File: src/rtl/phy_link_ctrl_pkg.sv
// Shared definitions for the PHY link sequencer: sync/idle words, default
// sequencing limits and the link state encoding.
package phy_link_ctrl_pkg;

    localparam int SYNC_WORDS_DEF = 4;
    localparam int LOCK_COUNT_DEF = 3;
    localparam int TIMEOUT_DEF    = 64;

    localparam logic [31:0] COM = 32'hBCBC_BCBC;
    localparam logic [31:0] IDL = 32'h7C7C_7C7C;

    typedef enum logic [1:0] {
        SEND_SYNC = 2'd0,
        WAIT_LOCK = 2'd1,
        ACTIVE    = 2'd2
    } link_state_t;

endpackage

File: src/rtl/phy_rr_arb2.sv
// Two-way round-robin arbiter; holds the last-served pointer, which starts at
// requester 1 so requester 0 wins the first contested cycle.
module phy_rr_arb2 (
    input  logic       clk_f,
    input  logic       reset,
    input  logic [1:0] valid,
    input  logic       enable,
    input  logic       accept,
    output logic [1:0] grant
);

    logic last;

    always_comb begin
        grant = 2'b00;
        if (enable) begin
            if (valid == 2'b11) begin
                grant = last ? 2'b01 : 2'b10;
            end else begin
                grant = valid;
            end
        end
    end

    always_ff @(posedge clk_f or negedge reset) begin
        if (!reset) begin
            last <= 1'b1;
        end else if (accept) begin
            last <= grant[1];
        end
    end

endmodule

File: src/rtl/phy_link_ctrl.sv
// PHY link sequencer and two-requester transmit arbiter.
// Optional LINK_STATS_EN adds per-requester word counters and a resync counter.
//
// state     | meaning
// SEND_SYNC | request bus sync, transmit COM for SYNC_WORDS cycles
// WAIT_LOCK | keep sending COM, count consecutive received COM words
// ACTIVE    | link up, round-robin requester words onto the PHY
module phy_link_ctrl
    import phy_link_ctrl_pkg::*;
#(
    parameter int SYNC_WORDS = SYNC_WORDS_DEF,
    parameter int LOCK_COUNT = LOCK_COUNT_DEF,
    parameter int TIMEOUT    = TIMEOUT_DEF
) (
    input  logic        clk_f,
    input  logic        reset,
    input  logic [31:0] req0_data,
    input  logic        req0_valid,
    output logic        req0_ready,
    input  logic [31:0] req1_data,
    input  logic        req1_valid,
    output logic        req1_ready,
    input  logic        retrain,
    input  logic [31:0] phy_data_out,
    input  logic        phy_valid_out,
    output logic [31:0] phy_data_in,
    output logic        phy_valid_in,
    output logic        sincronizar_bus,
    output logic        link_up
`ifdef LINK_STATS_EN
    ,
    output logic [15:0] tx_cnt0,
    output logic [15:0] tx_cnt1,
    output logic [7:0]  resync_cnt
`endif
);

    localparam int SYNC_W = $clog2(SYNC_WORDS + 1);
    localparam int LOCK_W = $clog2(LOCK_COUNT + 1);
    localparam int TMO_W  = $clog2(TIMEOUT + 1);

    localparam logic [SYNC_W-1:0] SYNC_LAST = SYNC_W'(SYNC_WORDS - 1);
    localparam logic [LOCK_W-1:0] LOCK_DONE = LOCK_W'(LOCK_COUNT);
    localparam logic [TMO_W-1:0]  TMO_LAST  = TMO_W'(TIMEOUT - 1);

    link_state_t       state, state_nxt;
    logic [SYNC_W-1:0] sync_cnt, sync_cnt_nxt;
    logic [LOCK_W-1:0] lock_cnt, lock_cnt_nxt;
    logic [TMO_W-1:0]  tmo_cnt, tmo_cnt_nxt;
    logic              timeout_hit;

    logic [1:0]  grant;
    logic        arb_en;
    logic        xfer;
    logic [31:0] xfer_data;

    logic [31:0] data_nxt;
    logic        valid_nxt;
    logic        sync_nxt;
    logic        link_nxt;

    // Receive valid carries no information for lock detection.
    logic unused_phy_valid;
    assign unused_phy_valid = phy_valid_out;

    assign arb_en     = (state == ACTIVE) && !retrain;
    assign xfer       = |grant;
    assign xfer_data  = grant[1] ? req1_data : req0_data;
    assign req0_ready = grant[0];
    assign req1_ready = grant[1];

    phy_rr_arb2 u_arb (
        .clk_f  (clk_f),
        .reset  (reset),
        .valid  ({req1_valid, req0_valid}),
        .enable (arb_en),
        .accept (xfer),
        .grant  (grant)
    );

    always_ff @(posedge clk_f or negedge reset) begin
        if (!reset) begin
            state    <= SEND_SYNC;
            sync_cnt <= '0;
            lock_cnt <= '0;
            tmo_cnt  <= '0;
        end else begin
            state    <= state_nxt;
            sync_cnt <= sync_cnt_nxt;
            lock_cnt <= lock_cnt_nxt;
            tmo_cnt  <= tmo_cnt_nxt;
        end
    end

    always_comb begin
        state_nxt    = state;
        sync_cnt_nxt = sync_cnt;
        lock_cnt_nxt = lock_cnt;
        tmo_cnt_nxt  = tmo_cnt;
        timeout_hit  = 1'b0;
        if (retrain) begin
            state_nxt    = SEND_SYNC;
            sync_cnt_nxt = '0;
            lock_cnt_nxt = '0;
            tmo_cnt_nxt  = '0;
        end else begin
            case (state)
                SEND_SYNC: begin
                    if (sync_cnt == SYNC_LAST) begin
                        state_nxt    = WAIT_LOCK;
                        sync_cnt_nxt = '0;
                    end else begin
                        sync_cnt_nxt = sync_cnt + 1'b1;
                    end
                end
                WAIT_LOCK: begin
                    // Lock wins over a timeout landing on the same cycle.
                    if (lock_cnt == LOCK_DONE) begin
                        state_nxt    = ACTIVE;
                        lock_cnt_nxt = '0;
                        tmo_cnt_nxt  = '0;
                    end else if (tmo_cnt == TMO_LAST) begin
                        state_nxt    = SEND_SYNC;
                        lock_cnt_nxt = '0;
                        tmo_cnt_nxt  = '0;
                        timeout_hit  = 1'b1;
                    end else begin
                        tmo_cnt_nxt  = tmo_cnt + 1'b1;
                        lock_cnt_nxt = (phy_data_out == COM) ? lock_cnt + 1'b1 : '0;
                    end
                end
                ACTIVE: begin
                end
                default: state_nxt = SEND_SYNC;
            endcase
        end
    end

    // Outputs are registered from the next state so they line up with it.
    always_comb begin
        data_nxt  = COM;
        valid_nxt = 1'b0;
        sync_nxt  = 1'b1;
        link_nxt  = 1'b0;
        if (state_nxt == ACTIVE) begin
            sync_nxt  = 1'b0;
            link_nxt  = 1'b1;
            data_nxt  = xfer ? xfer_data : IDL;
            valid_nxt = xfer;
        end
    end

    always_ff @(posedge clk_f or negedge reset) begin
        if (!reset) begin
            phy_data_in     <= '0;
            phy_valid_in    <= 1'b0;
            sincronizar_bus <= 1'b0;
            link_up         <= 1'b0;
        end else begin
            phy_data_in     <= data_nxt;
            phy_valid_in    <= valid_nxt;
            sincronizar_bus <= sync_nxt;
            link_up         <= link_nxt;
        end
    end

`ifdef LINK_STATS_EN
    always_ff @(posedge clk_f or negedge reset) begin
        if (!reset) begin
            tx_cnt0    <= '0;
            tx_cnt1    <= '0;
            resync_cnt <= '0;
        end else begin
            if (grant[0]) begin
                tx_cnt0 <= tx_cnt0 + 16'd1;
            end
            if (grant[1]) begin
                tx_cnt1 <= tx_cnt1 + 16'd1;
            end
            if (timeout_hit && (resync_cnt != 8'hFF)) begin
                resync_cnt <= resync_cnt + 8'd1;
            end
        end
    end
`endif

endmodule

File: config.mk
export PLATFORM = asap7
export DESIGN_NAME = phy_link_ctrl
export DESIGN_NICKNAME = d
export VERILOG_FILES = /design/src/rtl/phy_link_ctrl_pkg.sv /design/src/rtl/phy_rr_arb2.sv /design/src/rtl/phy_link_ctrl.sv
export SDC_FILE = /design/constraint.sdc
export NUM_CORES = 1
export LEC_CHECK = 0
export BUFFER_PORTS_ARGS = -buffer_cell BUFx4_ASAP7_75t_R
export CAP_MARGIN = 20
export CORE_MARGIN = 1
export CORE_UTILIZATION = 48
export CORNER = TC
export CTS_BUF_LIST = BUFx8_ASAP7_75t_R
export DETAILED_ROUTE_END_ITERATION = 10
export HOLD_SLACK_MARGIN = 5.0
export PLACE_DENSITY = 0.93
export SLEW_MARGIN = 10
export SYNTH_ARGS = -nofsm -noshare
export SYNTH_HDL_FRONTEND = slang
export SYNTH_SLANG_ARGS = --single-unit
File: constraint.sdc
# times in ps, capacitances in fF
create_clock -name clk_f -period 320 [get_ports clk_f]
set_clock_uncertainty 5 [all_clocks]
set_input_delay 64 -clock clk_f [delete_from_list [all_inputs] [get_ports clk_f]]
set_output_delay 64 -clock clk_f [all_outputs]
set_load 0.5 [all_outputs]
==> impl_metrics.csv, run 1 <==
group,metric,value,unit
run_status,status,"completed",
floorplanning,start_util,49.1,%
sta,tightest_slew,118,ps
clock_tree,clkLatencyLatePin,48,ps
routing,first_pass_iters,3,
final_layout,final_cell_count_no_fill,456,
final_layout,final_common_cell,"BUFx4",
routing,routed_wl,844,um
floorplanning,ios,139,
final_layout,layout.nets,497,
global_route,grt_pass1_wl,1290,um
routing,route.m4.wl,103,um
routing,vias,2742,
sta,finalSetupTns,0,ps
setup_path,crit_path_end_kind,"output pin",
clock_tree,cts_buffers,5,
setup_path,crit_path_start_kind,"flop",
routing,ant_nets,0,
floorplanning,dieArea,105,um^2
global_route,grt_max_degree,50,
logic_synthesis,postSynthAreaPerCell,0.158,um^2
setup_path,crit_required,251,ps
placed_design,dpl_cell_area,50.1,um^2
final_layout,area_growth_syn_to_layout,57.1,%
sta,setup_violations,0,
routing,wl_per_cell,1.85,um
setup_path,crit_fanout,3,
global_route,grt_overflow,0,
logic_synthesis,netlist_instances,206,
logic_synthesis,ys_seq_area_share,56.9,%
logic_synthesis,yosys_warnings,1,
routing,drc,0,
routing,wl_m3,427,um
logic_synthesis,synth_seq_cells,49,
setup_path,slowest_delay,72,ps
setup_path,critical_path.slowest_cell,"DFFASRHQNx1",
final_layout,stdcell_area,51.3,um^2
sta,final-hold-violation-count,0,
final_layout,final_cell_mix,"BUFx4, DFFASRHQNx1, TIEHIx1, INVx1, OA21x2",
worst_hold_path,hp-class,"input pin to asynchronous set/reset pin",
sta,finalMaxSlewViolations,0,
power_and_ir_drop,p_per_area,6580,mW/mm^2
setup_path,path_cells,"INVx2, NAND2x1, OR3x1, INVx1, BUFx4",
power_and_ir_drop,p_leak,45.2,nW
setup_path,r2r_cells,5,
clock_tree,clkTransAtPathRegs,17,ps
sta,period_needed,303,ps
floorplanning,die_x,10.2,um
routing,routed_via_density,6.01,
floorplanning,die_y,10.2,um
clock_tree,clockRootBuffer,"BUFx8",
setup_path,worstPathArrival,234,ps
logic_synthesis,syn_area,32.6,um^2
setup_path,rr_startpoint,"tmo_cnt[1]$_DFFE_PN0P_",
placed_design,dp.cells,447,
placed_design,portBuffers,137,
clock_tree,cts_buffer_depth,2,
global_route,grt_pass1_vias,2820,
sta,max_slew_margin,63.2,%
job,maxCapViolCount,0,
final_layout,nFillCells,296,
floorplanning,core,66.5,um^2
clock_tree,hold_buffers,0,
clock_tree,clock_sinks,49,
power_and_ir_drop,power.total,0.000337,W
placed_design,dp_hpwl,698,um
floorplanning,row_count,30,
setup_path,r2r_slack,65,ps
sta,fin_crit_sh,94.6,%
sta,max_clock_freq,3300,MHz
routing,drt-m2-wl,208,um
routing,detail_route.iter0.violations,88,
setup_path,path_class,"flop to output pin",
power_and_ir_drop,ir_drop,3.12,mV
final_layout,num_antenna_cells,0,
logic_synthesis,synth.distinct_cells,25,
clock_tree,cts.htree.levels,2,
sta,rsz0062_at_grt,"no",
final_layout,drive_gt1_share,48.5,%
placed_design,routabilityCongestion,0.557,
clock_tree,tritoncts,"built",
global_route,track_usage,10.1,%
setup_path,reg2reg_to,"lock_cnt[1]$_DFFE_PN0P_",
## power breakdown
group | switching, W | leakage (nW) | internal (W)
registers | 0.0000105 | 8.51 | 0.000142
clock network | 0.0000588 | 1.35 | 0.0000561
logic | 0.0000250 | 35.3 | 0.0000446
## logic make-up after synthesis
kind of cell | after synthesis | share of synthesized area (%)
flops | 49 | 56.9
other cells | 1 | 0.134
buf+inv | 55 | 8.71
compound gates | 64 | 23.4
xor+xnor | 1 | 0.491
simple gates | 36 | 10.4
## cell usage after synthesis (all sizes together)
cell type,n,area (um^2)
OAI21,8,0.933
AO21,9,0.787
OR4,5,0.510
AND5,4,0.467
INV,46,2.07
AO22,8,1.05
AND4,3,0.306
OA22,16,2.33
OR2,3,0.262
AND2,3,0.262
AO32,1,0.117
AO221,4,0.583
NOR2,5,0.437
AND3,3,0.262
BUF,9,0.773
OA21,18,1.84
DFFASRHQN,49,18.6
NAND2,5,0.437
XOR2,1,0.160
TIEHI,1,0.0437
OR3,5,0.437
## worst max-delay path, delay by kind of cell, from the launching register on
kind	cells	cell delay [ps]
and+or+nand+nor	2	52
DFF	1	72
buffers and inverters	3	59
## per-stage QoR
stage / util [%] / setup WS, ps / hold slack, ps
after global placement: 75.4 / 51.2 / 58.0
after CTS: 77.0 / 8.52 / 32.4
after floorplan: - / 63.5 / 32.3
after detailed placement: 75.4 / 46.2 / 58.4
final: 77.1 / 17.4 / 28.9
after global routing: 77.1 / 10.9 / 31.9
## cell type report
type	count	area (um^2)	share of cell area, %
flip-flops and latches	49	18.6	36.2
clock inverters	3	0.175	0.341
multi-input cells	101	11.2	21.8
clock buffers	5	0.875	1.71
repair buffers	143	14.5	28.3
tie cells	49	2.14	4.18
well taps	60	1.75	3.41
inverters	46	2.07	4.04
## layer usage
| metal | GRT usage, % | share of wire (%) | vias to the layer above |
|---|---|---|---|
| M4 | 5.09 | 12 | 100 |
| M5 | 6.71 | 12 | 0 |
| M7 | 0 | 0 | - |
| M1 | - | - | 1024 |
| M3 | 21.9 | 51 | 230 |
| M2 | 15.9 | 25 | 1388 |
| M6 | 0 | 0 | 0 |
## registers in the layout, summed over array words and instances, names as in the netlist
signal	cells
tmo_cnt	7
sync_cnt	3
phy_data_in	32
u_arb.last	1
state	1
sincronizar_bus	1
phy_valid_in	1
link_up	1
lock_cnt	2
## worst max-delay path by stage
stage                     depth (start not counted)               from  slack (ps)                 endpoint
after floorplan                                   5  link_up$_DFF_PN0_          64               req1_ready
after detailed placement                          6   phy_data_out[19]          46  lock_cnt[1]$_DFFE_PN0P_
after global placement                            6   phy_data_out[19]          51  lock_cnt[1]$_DFFE_PN0P_
final                                             5  link_up$_DFF_PN0_          17               req1_ready
after global routing                              5  link_up$_DFF_PN0_          11               req1_ready
after CTS                                         5  link_up$_DFF_PN0_           9               req1_ready
## timing repair
item	4_1_cts	5_1_grt
setup endpoints to repair	0	1
gates resized for setup	0	0
setup buffers	0	1
Note: power is estimated with default switching activity, not from simulation.
==> run 2, diff against run 1 <==
Settings changed: PLACE_DENSITY 0.93 to 0.87.
==> run 2 against run 1 <==
Against the previous run:
- power rose by 2.4%
- critical endpoint is now req0_ready
- largest power group unchanged
- non-clock buffer count decreased by 1
- via count decreased by 2.2%
==> impl_metrics.csv, run 2 (synthesized netlist as in run 1, its figures left out) <==
group,metric,value,unit
setup_path,path_cells,"INVx2, NAND2x1, OR3x1, INVx1, BUFx4",
routing,routed_via_density,5.89,
floorplanning,dieArea,105,um^2
floorplanning,core,66.5,um^2
clock_tree,cts_buffers,5,
setup_path,r2r_cells,6,
global_route,grt_max_degree,50,
setup_path,cpLargestDelayFamily,"flip-flops",
clock_tree,post_cts_resized,0,
sta,setup_violations,0,
routing,detail_route.iter0.violations,48,
setup_path,worstPathArrival,238,ps
sta,fin_crit_sh,96.0,%
placed_design,portBuffers,137,
sta,max_clock_freq,3260,MHz
global_route,track_usage,9.87,%
final_layout,area_growth_syn_to_layout,57.2,%
final_layout,top_register,"phy_data_in",
final_layout,final_cell_mix,"BUFx4, DFFASRHQNx1, TIEHIx1, INVx1, OA21x2",
setup_path,crit_fanout,5,
power_and_ir_drop,p_leak,45.2,nW
clock_tree,hold_buffers,0,
run_status,status,"completed",
clock_tree,cts_setup_buffers,0,
final_layout,reg.largest.list,"phy_data_in: 32 flops, tmo_cnt: 7 flops, sync_cnt: 3 flops",
final_layout,final_common_cell,"BUFx4",
sta,finalSetupTns,0,ps
power_and_ir_drop,ir_drop,3.06,mV
final_layout,layout.nets,496,
power_and_ir_drop,p_per_area,6740,mW/mm^2
clock_tree,tritoncts,"built",
final_layout,drive_gt1_share,48.6,%
floorplanning,ios,139,
placed_design,routabilityCongestion,0.560,
global_route,grt_overflow,0,
setup_path,crit_path_start_kind,"flop",
job,maxCapViolCount,0,
clock_tree,clock_sinks,49,
clock_tree,clkLatencyLatePin,49,ps
setup_path,critical_path.slowest_cell,"DFFASRHQNx1",
routing,vias,2681,
routing,wl_per_cell,1.75,um
clock_tree,cts.htree.levels,2,
sta,final-hold-violation-count,0,
global_route,grt_pass1_vias,2849,
floorplanning,row_count,30,
sta,tightest_slew,135,ps
global_route,grt_pass1_wl,1270,um
setup_path,critPathBufInv,3,
routing,routed_wl,797,um
routing,wl_m3,400,um
setup_path,crit_required,251,ps
sta,rsz0062_at_grt,"no",
setup_path,slowest_delay,79,ps
sta,max_slew_margin,57.8,%
setup_path,crit_path_end_kind,"output pin",
final_layout,largest_register_ffs,32,
clock_tree,clkTransAtPathRegs,19,ps
floorplanning,die_x,10.2,um
placed_design,dp_hpwl,659,um
routing,ant_nets,0,
routing,route.m4.wl,95,um
setup_path,path_class,"flop to output pin",
routing,drc,0,
sta,hold_ws,23.3,ps
routing,first_pass_iters,4,
floorplanning,die_y,10.2,um
sta,finalMaxSlewViolations,0,
floorplanning,start_util,49.1,%
setup_path,rr_startpoint,"link_up$_DFF_PN0_",
clock_tree,cts_buffer_depth,2,
setup_path,r2r_slack,59,ps
routing,drt-m2-wl,195,um
sta,period_needed,307,ps
setup_path,reg2reg_to,"phy_data_in[22]$_DFF_PN0_",
clock_tree,clockRootBuffer,"BUFx8",
final_layout,num_antenna_cells,0,
worst_hold_path,hp-class,"input pin to asynchronous set/reset pin",
## run 2: area by class of cell
| class | instances | area, um^2 |
|---|---|---|
| Clock inverter | 2 | 0.117 |
| Multi-Input combinational cell | 101 | 11.2 |
| Clock buffer | 6 | 1.05 |
| Fill cell | 325 | 15.2 |
| Tie cell | 49 | 2.14 |
| Tap cell | 60 | 1.75 |
| Inverter | 46 | 2.07 |
| Sequential cell | 49 | 18.6 |
| Timing Repair Buffer | 142 | 14.4 |
## run 2: stage by stage
step	utilization, %	area, um^2	worst slack [ps]	instances	power (W)
final	77.2	51.3	12.9	455	0.000346
after global routing	77.2	51.3	7.62	455	0.000355
after CTS	77.2	51.3	13.6	455	0.000346
after detailed placement	75.4	50.1	49.3	447	0.000225
after global placement	75.4	50.1	51.6	447	0.000223
after floorplan	-	34.7	63.5	254	0.000186
## run 2: how the worst max path moves through the flow
stage               cells after the start         startpoint                 endpoint
floorplan                               5  link_up$_DFF_PN0_               req1_ready
detailed placement                      6   phy_data_out[19]  lock_cnt[1]$_DFFE_PN0P_
global placement                        6   phy_data_out[19]  lock_cnt[1]$_DFFE_PN0P_
CTS                                     5  link_up$_DFF_PN0_               req0_ready
global route                            5  link_up$_DFF_PN0_               req1_ready
finish                                  5  link_up$_DFF_PN0_               req0_ready
## run 2: where the power goes
part,internal [W],total [W],switching [W]
Sequential,0.000142,0.000153,0.0000101
Clock,0.0000657,0.000124,0.0000585
Combinational,0.0000445,0.0000690,0.0000244
## run 2: metal layers
metal  track usage [%]  share of wire (%)  vias up
M2                16.0                 24     1341
M4                5.97                 12      106
M7                   0                  0        -
M5                6.76                 13        0
M3                20.0                 50      212
M1                   -                  -     1022
M6                   0                  0        0
==> run 3, diff against run 2 <==
Settings changed: CELL_PAD_IN_SITES_DETAIL_PLACEMENT set to 1, CELL_PAD_IN_SITES_GLOBAL_PLACEMENT set to 2, CORE_UTILIZATION 48 to 29, PLACE_DENSITY 0.87 to 0.86.
==> run 3 against run 2 <==
Against the previous run:
- flip-flop and latch count stayed put
- die area is 51% higher
- final cell count is 3.5% higher
- core utilization is 29 points lower
- non-clock buffer count stayed put
- clock-buffer cell count stayed put
- wire length is 3.5% higher
==> impl_metrics.csv, run 3 (synthesized netlist as in run 1, its figures left out) <==
group,metric,value,unit
run_status,status,"completed",
floorplanning,row_count,38,
clock_tree,clock_sinks,49,
sta,setup_violations,0,
routing,wl_per_cell,1.75,um
clock_tree,cts_buffer_depth,2,
clock_tree,post_cts_resized,0,
placed_design,routabilityCongestion,0.554,
setup_path,slowest_delay,79,ps
routing,detail_route.iter0.violations,50,
routing,wl_m3,361,um
routing,vias,2648,
floorplanning,start_util,30.2,%
routing,first_pass_iters,4,
power_and_ir_drop,p_sw_share,27.4,%
placed_design,portBuffers,137,
power_and_ir_drop,p_seq_share,43.6,%
final_layout,top_register,"phy_data_in",
clock_tree,hold_buffers,0,
placed_design,dp_hpwl,688,um
clock_tree,cts_buffers,5,
routing,ant_nets,0,
final_layout,drive_gt1_share,48.9,%
sta,max_clock_freq,3260,MHz
setup_path,critPathBufInv,3,
final_layout,largest_register_ffs,32,
clock_tree,clkLatencyLatePin,49,ps
final_layout,nFillCells,745,
worst_hold_path,hp-class,"input pin to asynchronous set/reset pin",
power_and_ir_drop,ir_drop,2.97,mV
routing,drt-m2-wl,284,um
routing,route.m4.wl,96,um
setup_path,crit_path_start_kind,"flop",
final_layout,final_cell_mix,"BUFx4, DFFASRHQNx1, TIEHIx1, INVx1, OA21x2",
global_route,grt_max_degree,50,
job,maxCapViolCount,0,
sta,hold_ws,27.2,ps
power_and_ir_drop,p_int,0.000254,W
sta,max_slew_margin,61.0,%
setup_path,cpLargestDelayFamily,"flip-flops",
sta,tightest_slew,125,ps
floorplanning,die_x,12.6,um
global_route,grt_overflow,0,
power_and_ir_drop,p_leak,45.2,nW
global_route,track_usage,6.46,%
power_and_ir_drop,p_per_area,6740,mW/mm^2
setup_path,crit_required,251,ps
setup_path,worstPathArrival,238,ps
routing,routed_via_density,5.62,
global_route,grt_pass1_wl,1320,um
final_layout,layout.nets,496,
floorplanning,core,108,um^2
clock_tree,cts_setup_buffers,0,
sta,fin_crit_sh,95.8,%
routing,drc,0,
final_layout,register_area,18.6,um^2
clock_tree,clockRootBuffer,"BUFx8",
final_layout,area_growth_syn_to_layout,58.7,%
power_and_ir_drop,combPwrFrac,19.7,%
clock_tree,tritoncts,"built",
floorplanning,die_y,12.6,um
setup_path,path_cells,"INVx2, NAND2x1, OR3x1, INVx1, BUFx4",
floorplanning,ios,139,
final_layout,reg.largest.list,"phy_data_in: 32 flops, tmo_cnt: 7 flops, sync_cnt: 3 flops",
final_layout,num_antenna_cells,0,
final_layout,final_common_cell,"BUFx4",
setup_path,crit_path_end_kind,"output pin",
global_route,grt_pass1_vias,2769,
setup_path,crit_fanout,5,
clock_tree,cts.htree.levels,2,
power_and_ir_drop,p_clk_share,36.7,%
sta,period_needed,307,ps
clock_tree,clkTransAtPathRegs,18,ps
routing,routed_wl,825,um
final_layout,multi_input_area,11.2,um^2
floorplanning,dieArea,159,um^2
sta,finalMaxSlewViolations,0,
sta,finalSetupTns,0,ps
sta,rsz0062_at_grt,"no",
setup_path,critical_path.slowest_cell,"DFFASRHQNx1",
setup_path,path_class,"flop to output pin",
sta,final-hold-violation-count,0,
power_and_ir_drop,p_sw,0.0000959,W
==> run 3: changes by cell type in the layout (fill, tap and decap cells not counted) <==
cell   delta
INVx1     -1
INVx2     +1
INVx3     -1
INVx5     +1
==> run 3: final cells by class <==
type | count | share of cell area (%)
multi-input cells | 101 | 21.6
inverters | 46 | 4.00
clock inverters | 2 | 0.310
tie cells | 49 | 4.14
well taps | 76 | 4.28
clock buffers | 6 | 2.03
flip-flops and latches | 49 | 35.8
repair buffers | 142 | 27.8
==> run 3: path summary, 6_finish.rpt <==
path	start	endpoint	slack [ps]	cells after the start
worst max-delay path	link_up$_DFF_PN0_	req0_ready	13	5
worst min-delay path	reset	phy_data_in[25]$_DFF_PN0_	27	1
worst max register to register	tmo_cnt[1]$_DFFE_PN0P_	lock_cnt[1]$_DFFE_PN0P_	62	5
worst min register to register	u_arb.last$_DFFE_PN1P_	u_arb.last$_DFFE_PN1P_	59	1
max in group asynchronous	reset	u_arb.last$_DFFE_PN1P_	219	1
min in group clk_f	req1_data[25]	phy_data_in[25]$_DFF_PN0_	36	2
==> run 3: per-layer routing <==
layer / share of wire, % / global-route usage [%] / vias up
M7: 0 / 0 / -
M6: 0 / 0 / 0
M5: 9.9 / 4.05 / 4
M4: 12 / 3.77 / 81
M3: 44 / 12.0 / 191
M2: 34 / 12.3 / 1350
M1: - / - / 1022
==> run 3: per-stage QoR <==
stage               setup WS (ps)  total power, W  util [%]  cells  instance area (um^2)
detailed placement           51.2        0.000225      46.8    463                  50.6
finish                       13.3        0.000349      48.0    471                  51.8
floorplan                    63.5        0.000186         -    254                  34.7
CTS                          10.0        0.000353      48.0    471                  51.8
global placement             52.2        0.000224      46.8    463                  50.6
global route                 2.10        0.000361      48.0    471                  51.8
==> run 3: power groups by stage <==
stage / sequential (W) / combinational (W) / clock (W)
2_1_floorplan: 0.000155 / 0.0000309 / 0
4_1_cts: 0.000153 / 0.0000691 / 0.000131
6_report: 0.000152 / 0.0000689 / 0.000128
5_1_grt: 0.000153 / 0.0000719 / 0.000136
3_5_place_dp: 0.000156 / 0.0000690 / 0
3_3_place_gp: 0.000156 / 0.0000679 / 0
